### src/rtl/mem_port_arbiter.sv
// mem_port_arbiter: shares one single-port instruction+data memory between
// the core fetch port and its load/store port. Accesses are serialized
// through IDLE -> ISSUE -> (WAIT) -> RESP. Data wins by default, and a
// saturating streak counter forces a fetch grant after MAX_DATA_STREAK
// back-to-back data grants taken while a fetch was waiting.
module mem_port_arbiter #(
    parameter int MEM_LATENCY     = 1,   // 1..7
    parameter int MAX_DATA_STREAK = 4    // 1..15
) (
    input  logic        i_clk,
    input  logic        i_rst,
    // fetch port
    input  logic        i_if_req,
    input  logic [31:0] i_if_addr,
    output logic [31:0] o_if_rdata,
    output logic        o_if_valid,
    // load/store port
    input  logic        i_d_req,
    input  logic        i_d_we,
    input  logic [31:0] i_d_addr,
    input  logic [31:0] i_d_wdata,
    output logic [31:0] o_d_rdata,
    output logic        o_d_valid,
    // memory pins
    output logic        o_mem_en,
    output logic        o_mem_we,
    output logic [31:0] o_mem_addr,
    output logic [31:0] o_mem_wdata,
    input  logic [31:0] i_mem_rdata,
    output logic        o_busy
);

    typedef enum logic [1:0] {
        S_IDLE  = 2'd0,
        S_ISSUE = 2'd1,
        S_WAIT  = 2'd2,
        S_RESP  = 2'd3
    } state_t;

    localparam logic [2:0] LAT        = 3'(MEM_LATENCY);
    localparam logic [3:0] STREAK_MAX = 4'(MAX_DATA_STREAK);

    state_t      r_state;
    state_t      w_next_state;

    // latched winner of the current access
    logic        r_src_d;      // 1 = data port, 0 = fetch port
    logic        r_we;
    logic [31:0] r_addr;
    logic [31:0] r_wdata;

    logic [2:0]  r_cnt;        // remaining read latency cycles
    logic [3:0]  r_streak;     // data grants taken while a fetch waited
    logic [31:0] r_if_rdata;
    logic [31:0] r_d_rdata;

    logic        w_any_req;
    logic        w_grant_d;
    logic        w_last_wait;
    logic        w_accept;
    logic [31:0] w_sel_addr;

    // Arbitration decode: data wins unless the fetch port has been starved
    // for MAX_DATA_STREAK data grants in a row.
    always_comb begin
        w_any_req   = i_if_req | i_d_req;
        w_grant_d   = i_d_req & ~(i_if_req & (r_streak == STREAK_MAX));
        w_sel_addr  = w_grant_d ? i_d_addr : i_if_addr;
        w_accept    = (r_state == S_IDLE) & w_any_req;
        w_last_wait = (r_state == S_WAIT) & (r_cnt == 3'd1);
    end

    // State register; reset aborts any in-flight access.
    always_ff @(posedge i_clk) begin
        if (i_rst) r_state <= S_IDLE;
        else       r_state <= w_next_state;
    end

    // Next-state logic.
    always_comb begin
        w_next_state = r_state;
        case (r_state)
            S_IDLE:  if (w_any_req) w_next_state = S_ISSUE;
            S_ISSUE: w_next_state = r_we ? S_RESP : S_WAIT;
            S_WAIT:  if (r_cnt == 3'd1) w_next_state = S_RESP;
            S_RESP:  w_next_state = S_IDLE;
            default: w_next_state = S_IDLE;
        endcase
    end

    // Latch the winner's request; the address is word-aligned here so the
    // memory pins come straight from a register.
    always_ff @(posedge i_clk) begin
        if (i_rst) begin
            r_src_d <= 1'b0;
            r_we    <= 1'b0;
            r_addr  <= 32'h0;
            r_wdata <= 32'h0;
        end else if (w_accept) begin
            r_src_d <= w_grant_d;
            r_we    <= w_grant_d & i_d_we;
            r_addr  <= w_sel_addr & 32'hFFFF_FFFC;
            r_wdata <= (w_grant_d & i_d_we) ? i_d_wdata : 32'h0;
        end
    end

    // Read latency counter: loaded at issue, counts down through WAIT.
    always_ff @(posedge i_clk) begin
        if (i_rst)                     r_cnt <= 3'd0;
        else if (r_state == S_ISSUE)   r_cnt <= LAT;
        else if (r_state == S_WAIT)    r_cnt <= r_cnt - 3'd1;
    end

    // Capture read data into the winner's return register when it is due.
    always_ff @(posedge i_clk) begin
        if (i_rst) begin
            r_if_rdata <= 32'h0;
            r_d_rdata  <= 32'h0;
        end else if (w_last_wait) begin
            if (r_src_d) r_d_rdata  <= i_mem_rdata;
            else         r_if_rdata <= i_mem_rdata;
        end
    end

    // Starvation counter: only data grants that bypass a waiting fetch count.
    always_ff @(posedge i_clk) begin
        if (i_rst) begin
            r_streak <= 4'd0;
        end else if (w_accept) begin
            if (w_grant_d && i_if_req)
                r_streak <= (r_streak == 4'hF) ? r_streak : r_streak + 4'd1;
            else
                r_streak <= 4'd0;
        end
    end

    // Outputs decoded from registered state only.
    always_comb begin
        o_mem_en    = 1'b0;
        o_mem_we    = 1'b0;
        o_mem_addr  = 32'h0;
        o_mem_wdata = 32'h0;
        o_if_valid  = 1'b0;
        o_d_valid   = 1'b0;
        o_if_rdata  = r_if_rdata;
        o_d_rdata   = r_d_rdata;
        o_busy      = (r_state != S_IDLE);
        if (r_state == S_ISSUE) begin
            o_mem_en    = 1'b1;
            o_mem_we    = r_we;
            o_mem_addr  = r_addr;
            o_mem_wdata = r_wdata;
        end
        if (r_state == S_RESP) begin
            o_if_valid = ~r_src_d;
            o_d_valid  = r_src_d;
        end
    end

endmodule

### config.mk
export PLATFORM = asap7
export DESIGN_NAME = mem_port_arbiter
export DESIGN_NICKNAME = d
export VERILOG_FILES = /design/src/rtl/mem_port_arbiter.sv
export SDC_FILE = /design/constraint.sdc
export NUM_CORES = 1
export LEC_CHECK = 0
export BUFFER_PORTS_ARGS = -buffer_cell BUFx2_ASAP7_75t_R
export CORE_MARGIN = 2.5
export CORE_UTILIZATION = 46
export CORNER = BC
export DETAILED_ROUTE_END_ITERATION = 8
export PLACE_DENSITY_LB_ADDON = 0.25
export SLEW_MARGIN = 5
export SYNTH_ARGS = -nofsm -noshare
export SYNTH_HDL_FRONTEND = slang
export SYNTH_SLANG_ARGS = --single-unit
### constraint.sdc
# times in ps, capacitances in fF
create_clock -name i_clk -period 183 [get_ports i_clk]
set_input_delay 36.6 -clock i_clk [delete_from_list [all_inputs] [get_ports i_clk]]
set_output_delay 36.6 -clock i_clk [all_outputs]
set_load 1 [all_outputs]
* After elaboration in Yosys (flattened, before gate mapping)
Cells that the tools add are included.
** Cells by class
- $add $sub $neg :: 2
- Multiply operators :: 0
- Div/mod/pow operators :: 0
- Magnitude comparators :: 0
- Equality and inequality tests :: 9
- Shift operators :: 0
- Mux-type cells :: 16
- Bitwise gates (word level) :: 8
- Reduce and logical (&&, ||, !) cells :: 9
** Operator list (count)
- two-way mux 32 bit :: 4
- two-way mux 4 bit :: 2
- one-hot mux 2 bit (4 select lines) :: 1
- AND reduction 2 bit :: 4
- two-way mux 1 bit :: 7
- != test 2 bit (second input constant) :: 3
- AND 1 bit :: 5
- adder 4 x 1 -> 4 bit (second input constant) :: 1
- == test 2 bit (second input constant) :: 2
- == test 4 x 3 -> 1 bit (second input constant) :: 1
- == test 4 bit (second input constant) :: 1
- two-way mux 2 bit :: 2
- nonzero test 2 bit :: 2
- == test 3 x 1 -> 1 bit (second input constant) :: 1
- subtractor 3 x 1 -> 3 bit (second input constant) :: 1
- == test 2 x 1 -> 1 bit (second input constant) :: 1
- logical NOT 2 bit :: 1
- NOT 1 bit :: 2
- OR reduction 2 bit :: 1
- logical AND 1 bit :: 1
- bitwise OR 1 bit :: 1
** Word-level totals
- Register bits after elaboration :: 137
- Latch bits :: 0
- Bits in writable memories :: 0
- Bits in read-only memories :: 0
- Input bits :: 133
- Word-level logic and storage cells :: 54
- Memories kept :: 0

* Depth between registers and ports, before layout
Gate-level depths: netlist of run 1.
- Word-level depth :: 7
- Mapped depth :: 7
- Gate-level depth less buffers :: 4

* Least setup slack after synthesis of run 1
OpenSTA, ideal clock, no wires.
- Kind :: flip-flop to flip-flop
- From :: register r_state[0]
- To :: register r_d_rdata[3], in the netlist o_d_rdata[3]
- Setup time :: 15.2 ps
- Arrival :: 168.2 ps
- Data required time :: 167.8 ps
- Slack :: -0.4 ps
- Stages on the path, launching flop included :: 7
- Period minus slack after synthesis :: 183.4 ps
- Cell sequence :: DFFHQNx1 -> INVx1 -> OR5x1 -> BUFx3 -> BUFx3 -> NAND2x1 -> OA211x2
** Between the ends
- Longest elaborated chain between the ends :: 3
** Ends and longest elaborated chain
- start: declaration :: line 43 : state_t r_state;
- start signal: assignment :: line 76 : else r_state <= w_next_state;
- == test 2 bit :: line 70 : w_last_wait = (r_state == S_WAIT) & (r_cnt == 3'd1);
- AND 1 bit :: line 70
- AND reduction 2 bit (no line)
- end signal: assignment :: line 120 : if (r_src_d) r_d_rdata <= i_mem_rdata;
- end: declaration :: line 55 : logic [31:0] r_d_rdata;
Every way passes these cells.
A chain may end at the register's enable or synchronous reset.

* Final worst setup path of run 1
- From :: register r_state[1]
- To :: output o_mem_addr[27]
** Between the ends
- Longest elaborated chain between the ends :: 2
** Ends and longest elaborated chain
- == test 2 x 1 -> 1 bit :: line 148 : if (r_state == S_ISSUE) begin
- two-way mux 32 bit :: line 148
- end: declaration :: line 27 : output logic [31:0] o_mem_addr,
Every way passes these cells.

==> flow_metrics.py, run 1 <==
metrics = {
    "detailed_routing": {
        "drtIter0Drc": 318,
        "drt-total-wl_um": 2930,
        "wl_per_cell_um": 2.39,
        "drc": 0,
        "antenna_left": 0,
        "routed_via_density": 6.88,
        "firstDrtPassIters": 4,
        "vias": 8451,
    },
    "finish": {
        "n_antenna_cell": 0,
        "fillers": 1012,
        "layout-drive-gt1-share": 0.572,
        "multi_input_area_um2": 42.4,
        "regArea_um2": 40.0,
        "area_growth_syn_to_layout_pct": 43.9,
        "final_core_util": 0.678,
        "finalInstanceArea_um2": 135,
        "fin_nets": 1244,
    },
    "outcome": {
        "failed_checks": "setup timing",
        "run_status": "complete, but fails checks",
    },
    "sta": {
        "tightest_slew_ps": 60.7,
        "period_share": 1.22,
        "setup_viol": 193,
        "fin_ws_ps": -39.7,
        "timing.hold.ws_ps": 2.40,
        "fmax_ghz": 4.49,
        "maxSlewHeadroom": 0.810,
        "finalMaxSlewViolations": 0,
        "fin_worst_skew_ps": 3.23,
        "hold_violations": 0,
        "fin_crit_ps": 223,
        "rsz0062_at_grt": "yes",
    },
    "grt": {
        "grt_pass1_wl_um": 4000,
        "grt_pass1_vias": 7237,
        "grt_max_degree": 52,
        "grt.total_usage": 0.0849,
        "grt_overflow": 0,
    },
    "synth": {
        "synth_compound_gate_area_share": 0.233,
        "synthArstFlopShare": 0,
        "synth_warnings": 1,
        "synth_top_area_cell": "DFFHQNx1",
        "yosysSeqAreaShare": 0.425,
        "synthAdderAreaFrac": 0,
        "syn-instance-count": 754,
        "ys.flop_type": "DFFHQNx1",
        "yosys-top-cells-area": "DFFHQNx1, OA211x2, INVx1",
        "yosys.area_share.simple": 0.210,
        "avgSynthCellArea_um2": 0.125,
        "ys_types": 29,
        "synth-xor-area-share": 0.00171,
        "ys_ff_latch": 137,
        "synth_top_area_frac": 0.425,
        "synth_comb_area_leader": "compound AO/OA/AOI/OAI gates",
        "syn_area_um2": 93.9,
    },
    "worst_hold_path": {
        "hp-start": "i_rst",
        "min_delay_path_depth": 3,
        "hp-class": "input pin to flip-flop",
    },
    "place": {
        "gp_congestion": 0.543,
        "portBuffers": 259,
        "placed_cell_area_um2": 115,
        "place_ws_ps": -3.31,
        "dpl.hpwl_um": 2010,
    },
    "die": {
        "row_count": 52,
        "ios": 266,
        "die_h_um": 19.3,
        "start_util": 0.471,
        "coreArea_um2": 199,
        "fp.dieW_um": 19.3,
        "dieArea_um2": 372,
    },
    "power_and_ir_drop": {
        "pwr-share-comb": 0.293,
        "power_frac_seq": 0.366,
        "powerDensity_mw_per_mm2": 27300,
        "p_leak_nw": 94.2,
        "swShare": 0.292,
        "pwr-share-clk": 0.342,
        "switchingPower_mw": 1.08,
        "irDropWorstVdd_mv": 10.5,
        "p_int_mw": 2.62,
    },
    "worst_setup_path": {
        "reg2regPathDepth": 10,
        "worstPathMaxFanout": 12,
        "critPathKind": "flip-flop to output pin",
        "r2r_start": "r_state[1]",
        "arrival_ps": 186,
        "startpoint": "r_state[1]",
        "path_delay_family": "buffers and inverters",
        "start_kind": "flip-flop",
        "worst-path-buf-inv": 3,
        "critPathMaxStageDelay_ps": 48,
        "crit_chain": "BUFx6f -> BUFx4f -> AND3x1 -> BUFx2",
        "crit_path_end_kind": "output pin",
        "path_depth": 4,
        "critPathSlowestCell": "DFFHQNx2",
        "r2r_slack_ps": -29,
        "cp.required_ps": 146,
    },
    "clocking": {
        "insertion_delay_ps": 61,
        "cts_buffers": 17,
        "clk_pin_slew_ps": 13,
        "cts_tree": "built",
        "cts_htree_levels": 4,
        "clockBufferDepth": 2,
        "cts-root-buf": "BUFx4",
        "cts.sinks": 137,
    },
    "run": {
        "cap_violations": 0,
    },
}
-- Yosys cell counts, types with 2 or more instances --
cell type and n:
AND2x2 68, AND3x1 69, AND4x1 2, AO21x1 2, AO221x1 30, AO32x1 32, BUFx2 56, BUFx3 10
BUFx4f 3, BUFx6f 5, DFFHQNx1 137, INVx1 140, NAND2x1 67, NAND2x2 2, NOR2x1 7, OA211x2 99
OA21x2 7, OA31x2 2, OAI21x1 2, OR3x1 4, OR5x1 2
-- state kept, by name (all words and copies together), names as in the netlist --
| register | count |
|---|---|
| o_d_rdata | 32 |
| o_if_rdata | 32 |
| r_wdata | 32 |
| r_addr | 30 |
| r_streak | 4 |
| r_cnt | 3 |
| r_state | 2 |
| r_src_d | 1 |
| r_we | 1 |
-- path summary, 6_finish.rpt --
| path | to |
|---|---|
| max reg2reg | r_wdata[8] |
| max | o_mem_addr[27] |
| min reg2reg | r_addr[10] |
| min | r_cnt[2] |
-- power by group through the flow --
| stage | Clock (mW) | Combinational [mW] | Sequential [mW] |
|---|---|---|---|
| floorplan | 0 | 0.584 | 1.39 |
| global placement | 0 | 0.781 | 1.39 |
| detailed placement | 0 | 0.784 | 1.39 |
| CTS | 1.27 | 0.933 | 1.35 |
| global route | 1.31 | 1.12 | 1.35 |
| finish | 1.26 | 1.08 | 1.35 |
-- what timing repair did --
item,in CTS,in global routing
pin swaps,37,26
hold buffers,65,0
setup buffers,7,14
cloned,6,19
resized for setup,66,70
endpoints found under the hold margin,99,0
endpoints found under the setup margin,68,196
-- placed cells by master (no fill, tap or decap), types with 30 or more instances in the layout --
master / n
DFFHQNx1: 136
AO221x1: 30
NAND2x1: 57
INVx1: 137
AND3x1: 69
BUFx3: 54
OA211x2: 99
AO32x1: 32
AND2x2: 68
BUFx6f: 43
BUFx2: 297
-- cell type report --
class,count,area share
flip-flops and latches,137,0.296
repair buffers,411,0.272
multi-input cells,402,0.314
clock inverters,12,0.0184
clock buffers,20,0.0307
well taps,104,0.0224
inverters,140,0.0461
tie cells,2,0.000647
-- kinds of logic after synthesis --
logic type / after synthesis
DFF: 137
buffers and inverters: 214
AOI/OAI and AO/OA: 178
and+or+nand+nor: 223
xor gates and xnor gates: 1
other: 1
-- routing by layer --
metal,up-vias,routed length [um],global-route usage
M7,-,0,0
M6,0,0,0
M5,0,214,0.0373
M4,166,460,0.0568
M3,674,1280,0.154
M2,4350,975,0.172
M1,3261,-,-
-- through the flow --
step | std cells | total power, mW | TNS [ps]
floorplan | 755 | 1.97 | 0
global placement | 1085 | 2.17 | -6.15
detailed placement | 1085 | 2.17 | -6.29
CTS | 1195 | 3.56 | -3130
global route | 1228 | 3.79 | -5121
finish | 1228 | 3.70 | -4178
-- tightest hold or removal path, stage by stage --
cell     delay (ps)
BUFx2            10
BUFx2            18
AOI21x1           8
Note: power is estimated with default switching activity, not from simulation.
==> run 2: changes to the inputs <==
PLACE_DENSITY = 0.87   (was unset)
PLACE_DENSITY_LB_ADDON = unset   (was 0.25)
SLEW_MARGIN = unset   (was 5)
TNS_END_PERCENT = 100   (was unset)
==> run 2 against run 1 <==
The flow still finishes with violations (setup timing); critical path depth increased by 1; final area increased by 3.1%; register-to-register slack about the same; sequential cell count unchanged; wire length rose by 14%; clock skew rose by 2.2 ps; combinational power rose by 6%; power is 7.7% higher; critical path type unchanged; sequential power about the same; non-clock buffer count is 24 higher; worst hold slack got worse by 0.25 ps; via count rose by 7.5%.
==> flow_metrics.py, run 2 (synthesized netlist as in run 1, its figures left out) <==
metrics = {
    "outcome": {
        "run_status": "complete, but fails checks",
        "failed_checks": "setup timing",
    },
    "detailed_routing": {
        "wl_per_cell_um": 2.67,
        "drc": 0,
        "vias": 9083,
        "firstDrtPassIters": 6,
        "drt-total-wl_um": 3340,
        "routed_via_density": 7.25,
        "antenna_left": 0,
        "drtIter0Drc": 291,
    },
    "worst_setup_path": {
        "path_common_cell": "BUFx6f",
        "r2r_slack_ps": -29,
        "critPathSlowestCell": "DFFHQNx2",
        "cp.required_ps": 146,
        "worstPathMaxFanout": 7,
        "critPathMaxStageDelay_ps": 47,
        "critPathKind": "flip-flop to output pin",
        "r2r_start": "r_state[1]",
        "arrival_ps": 192,
        "crit_path_end_kind": "output pin",
        "reg2regPathDepth": 7,
        "start_kind": "flip-flop",
        "crit_chain": "BUFx6f -> BUFx12f -> BUFx6f -> AND3x1 -> BUFx2",
        "timing.rr.end": "o_if_rdata[30]",
    },
    "die": {
        "fp.dieW_um": 19.3,
        "dieArea_um2": 372,
        "coreArea_um2": 199,
        "ios": 266,
        "row_count": 52,
        "die_h_um": 19.3,
        "start_util": 0.471,
    },
    "sta": {
        "setup_viol": 199,
        "fmax_ghz": 4.37,
        "fin_ws_ps": -45.7,
        "fin_crit_ps": 229,
        "tightest_slew_ps": 54.8,
        "hold_violations": 0,
        "fin_worst_skew_ps": 5.44,
        "finalMaxSlewViolations": 0,
        "timing.hold.ws_ps": 2.16,
        "maxSlewHeadroom": 0.829,
        "period_share": 1.25,
        "rsz0062_at_grt": "yes",
    },
    "clocking": {
        "cts.sinks": 137,
        "clk_pin_slew_ps": 12,
        "clockBufferDepth": 2,
        "cts_htree_levels": 4,
        "insertion_delay_ps": 63,
        "cts_tree": "built",
        "cts-root-buf": "BUFx4",
        "cts_buffers": 17,
    },
    "grt": {
        "grt_use_m3": 0.180,
        "grt.total_usage": 0.0915,
        "grt_use_m4": 0.0537,
        "grt_overflow": 0,
        "top_usage_layer": "M3",
        "grt_use_m2": 0.170,
        "grt_pass1_wl_um": 4270,
        "grt_max_degree": 37,
        "grt_pass1_vias": 7757,
    },
    "worst_hold_path": {
        "hp-start": "i_rst",
        "hp-class": "input pin to flip-flop",
        "holdPathEnd": "r_state[1]",
        "min_delay_path_depth": 3,
    },
    "run": {
        "cap_violations": 0,
    },
    "place": {
        "place_ws_ps": -2.42,
        "portBuffers": 259,
        "gp_congestion": 0.552,
        "dpl.hpwl_um": 2030,
    },
    "finish": {
        "regArea_um2": 40.0,
        "layout-drive-gt1-share": 0.584,
        "multi_input_area_um2": 42.8,
        "area_growth_syn_to_layout_pct": 48.3,
        "fin_nets": 1269,
        "fillers": 855,
        "layout_commonest_cell": "BUFx2",
        "final_cell_mix": "BUFx2, INVx1, DFFHQNx1",
        "n_antenna_cell": 0,
    },
    "power_and_ir_drop": {
        "power_mw": 3.98,
        "irDropWorstVdd_mv": 12.7,
        "powerDensity_mw_per_mm2": 28600,
        "p_leak_nw": 103,
    },
}
-- run 2: cell count changes in the layout (fill, tap and decap cells not counted), moves of 3 or more --
cell,previous run,this run
CKINVDCx6p67,3,0
BUFx3,54,90
BUFx6f,43,58
BUFx2,297,270
BUFx24,1,5
-- run 2: worst max-delay path by stage --
stage                                 end  slack, ps        from
after floorplan               r_streak[0]        0.9  r_state[0]
after global placement        r_streak[2]         -1  r_state[1]
after detailed placement      r_streak[2]         -2  r_state[1]
after CTS                 o_mem_wdata[30]        -43  r_state[0]
after global routing       o_mem_addr[10]        -53  r_state[1]
final                      o_mem_addr[10]        -46  r_state[1]
-- run 2: where the power goes --
| part | internal (mW) | leakage [nW] | switching [mW] |
|---|---|---|---|
| logic | 0.660 | 74.2 | 0.493 |
| clock network | 0.950 | 6.30 | 0.522 |
| registers | 1.30 | 22.5 | 0.0493 |
| total | 2.91 | 103 | 1.06 |
-- run 2: final cells by class --
class,instances,area share
Clock buffer,25,0.0423
Clock inverter,7,0.00639
Inverter,140,0.0444
Multi-Input combinational cell,403,0.307
Sequential cell,137,0.287
Tap cell,104,0.0218
Tie cell,2,0.000628
Timing Repair Buffer,435,0.290
-- run 2: layer usage --
layer	wire (um)	up-vias
M2	1000	4615
M1	-	3314
M6	0	2
M3	1560	916
M7	2	-
M5	264	2
M4	517	234
-- run 2: what timing repair did --
item                       4_1_cts  5_1_grt
hold buffers                    66        0
gates cloned                     4       32
setup buffers                   14       22
gates resized for setup         88       99
setup endpoints to repair       68      199
pin swaps                       25       23
hold endpoints to repair       100        0
-- run 2: worst max-delay path, delay by kind of cell, from the launching register on --
family        cells  cell delay (ps)
flops             1               47
buf+inv           4               61
simple gates      1               18
-- run 2: metrics by stage --
stage | std cells | cell area [um^2] | util | setup TNS, ps
after floorplan | 755 | 94.0 | - | 0
after global placement | 1085 | 115 | 0.577 | -3.45
after detailed placement | 1085 | 115 | 0.577 | -11.0
after CTS | 1201 | 131 | 0.657 | -3904
after global routing | 1253 | 139 | 0.698 | -6303
final | 1253 | 139 | 0.698 | -5431
==> run 3: changes to the inputs <==
CORE_UTILIZATION = 49   (was 46)
PLACE_DENSITY = 0.88   (was 0.87)
clock period = 230 ps   (was 183 ps; I/O delays follow)
==> run 3 against run 2 <==
The flow still finishes with violations (setup timing); cell count shrank 11%; global-route usage shrank 0.43 points; non-clock buffer count shrank 136; first-iteration DRC count shrank 34%; worst hold slack gained 2.2 ps; largest power group unchanged.
==> flow_metrics.py, run 3 (synthesized netlist as in run 1, its figures left out) <==
metrics = {
    "outcome": {
        "run_status": "complete, but fails checks",
        "failed_checks": "setup timing",
    },
    "sta": {
        "setup_viol": 9,
        "period_share": 1.01,
        "rsz0062_at_grt": "yes",
        "fmax_ghz": 4.33,
        "fin_crit_ps": 231,
        "timing.hold.ws_ps": 4.31,
        "finalMaxSlewViolations": 0,
        "tns_ps": -4.26,
        "fin_ws_ps": -1.18,
        "tightest_slew_ps": 80.2,
        "maxSlewHeadroom": 0.749,
        "fin_worst_skew_ps": 4.33,
        "hold_violations": 0,
    },
    "power_and_ir_drop": {
        "p_leak_nw": 82.2,
        "power_mw": 2.86,
        "irDropWorstVdd_mv": 8.57,
        "powerDensity_mw_per_mm2": 23200,
    },
    "die": {
        "die_h_um": 18.8,
        "row_count": 50,
        "ios": 266,
        "start_util": 0.505,
        "fp.dieW_um": 18.8,
        "coreArea_um2": 186,
        "dieArea_um2": 355,
    },
    "clocking": {
        "insertion_delay_ps": 62,
        "cts_htree_levels": 4,
        "cts_tree": "built",
        "clk_pin_slew_ps": 14,
        "cts_buffers": 17,
        "cts-root-buf": "BUFx4",
        "cts.sinks": 137,
        "clockBufferDepth": 2,
    },
    "worst_setup_path": {
        "worstPathMaxFanout": 8,
        "path_common_cell": "BUFx6f",
        "cp.required_ps": 184,
        "path_delay_family": "flip-flops",
        "critPathMaxStageDelay_ps": 52,
        "critPathSlowestCell": "DFFHQNx2",
        "start_kind": "flip-flop",
        "worst-path-buf-inv": 3,
        "critPathKind": "flip-flop to output pin",
        "crit_path_end_kind": "output pin",
        "arrival_ps": 185,
        "crit_chain": "BUFx6f -> BUFx6f -> AND3x1 -> BUFx3",
    },
    "finish": {
        "finalInstanceArea_um2": 123,
        "final_cell_mix": "BUFx2, INVx1, DFFHQNx1",
        "area_growth_syn_to_layout_pct": 31.4,
        "layout_commonest_cell": "BUFx2",
        "fin_nets": 1132,
        "final_core_util": 0.664,
        "n_antenna_cell": 0,
        "layout-drive-gt1-share": 0.513,
    },
    "detailed_routing": {
        "vias": 7858,
        "drtIter0Drc": 192,
        "routed_via_density": 7.07,
        "antenna_left": 0,
        "drc": 0,
        "drt-total-wl_um": 2710,
        "wl_per_cell_um": 2.43,
        "firstDrtPassIters": 4,
    },
    "grt": {
        "grt_pass1_wl_um": 3940,
        "grt_pass1_vias": 7225,
        "grt_overflow": 0,
        "grt_max_degree": 49,
        "grt.total_usage": 0.0872,
    },
    "worst_hold_path": {
        "hp-class": "input pin to flip-flop",
    },
    "place": {
        "dpl.hpwl_um": 1990,
        "portBuffers": 259,
        "placed_cell_area_um2": 112,
        "gp_congestion": 0.561,
    },
    "run": {
        "cap_violations": 0,
    },
}
run 3: changes by cell type in the layout (fill, tap and decap cells not counted), moves of 3 or more:
cell          before  now
BUFx12f           13    5
BUFx2            270  215
BUFx3             90   61
BUFx6f            58   16
CKINVDCx5p33       1    4
NAND2x1           55   67
NAND2x2           14    2
run 3: layer usage:
metal  wire, um  track usage
M7            0            0
M6            0            0
M5          297       0.0638
M4          489       0.0691
M3         1110        0.146
M2          807        0.158
run 3: per-stage QoR:
step	setup WS [ps]	instances
finish	-1.18	1112
global route	-7.88	1112
CTS	-1.39	1107
detailed placement	21.6	1064
global placement	22.7	1064
floorplan	46.6	755
run 3: path summary, 6_finish.rpt:
path                        start               to  slack [ps]  depth (start not counted)
setup / recovery       r_state[1]  o_mem_wdata[30]          -1                          4
hold / removal    i_mem_rdata[16]   o_if_rdata[16]           4                          2
setup reg to reg       r_state[1]    o_d_rdata[19]           3                          6
hold reg to reg        r_addr[24]       r_addr[24]          52                          2
run 3: final cells by class:
type / count / area, um^2
Tap cell: 100 / 2.92
Clock buffer: 21 / 4.91
Tie cell: 2 / 0.0875
Timing Repair Buffer: 299 / 24.9
Clock inverter: 11 / 2.71
Fill cell: 925 / 62.4
Sequential cell: 137 / 40.0
Inverter: 140 / 6.18
Multi-Input combinational cell: 402 / 41.8
run 3: where the power goes:
| group | internal (mW) | switching, mW |
|---|---|---|
| Sequential | 1.04 | 0.0424 |
| Combinational | 0.356 | 0.321 |
| Clock | 0.657 | 0.449 |
| Total | 2.05 | 0.812 |
run 3: what timing repair did:
action,CTS,global route
endpoints found under the setup margin,66,66
hold buffers,1,2
resized for setup,50,29
endpoints found under the hold margin,3,3
cloned,2,3
pin swaps,17,8
setup buffers,8,0
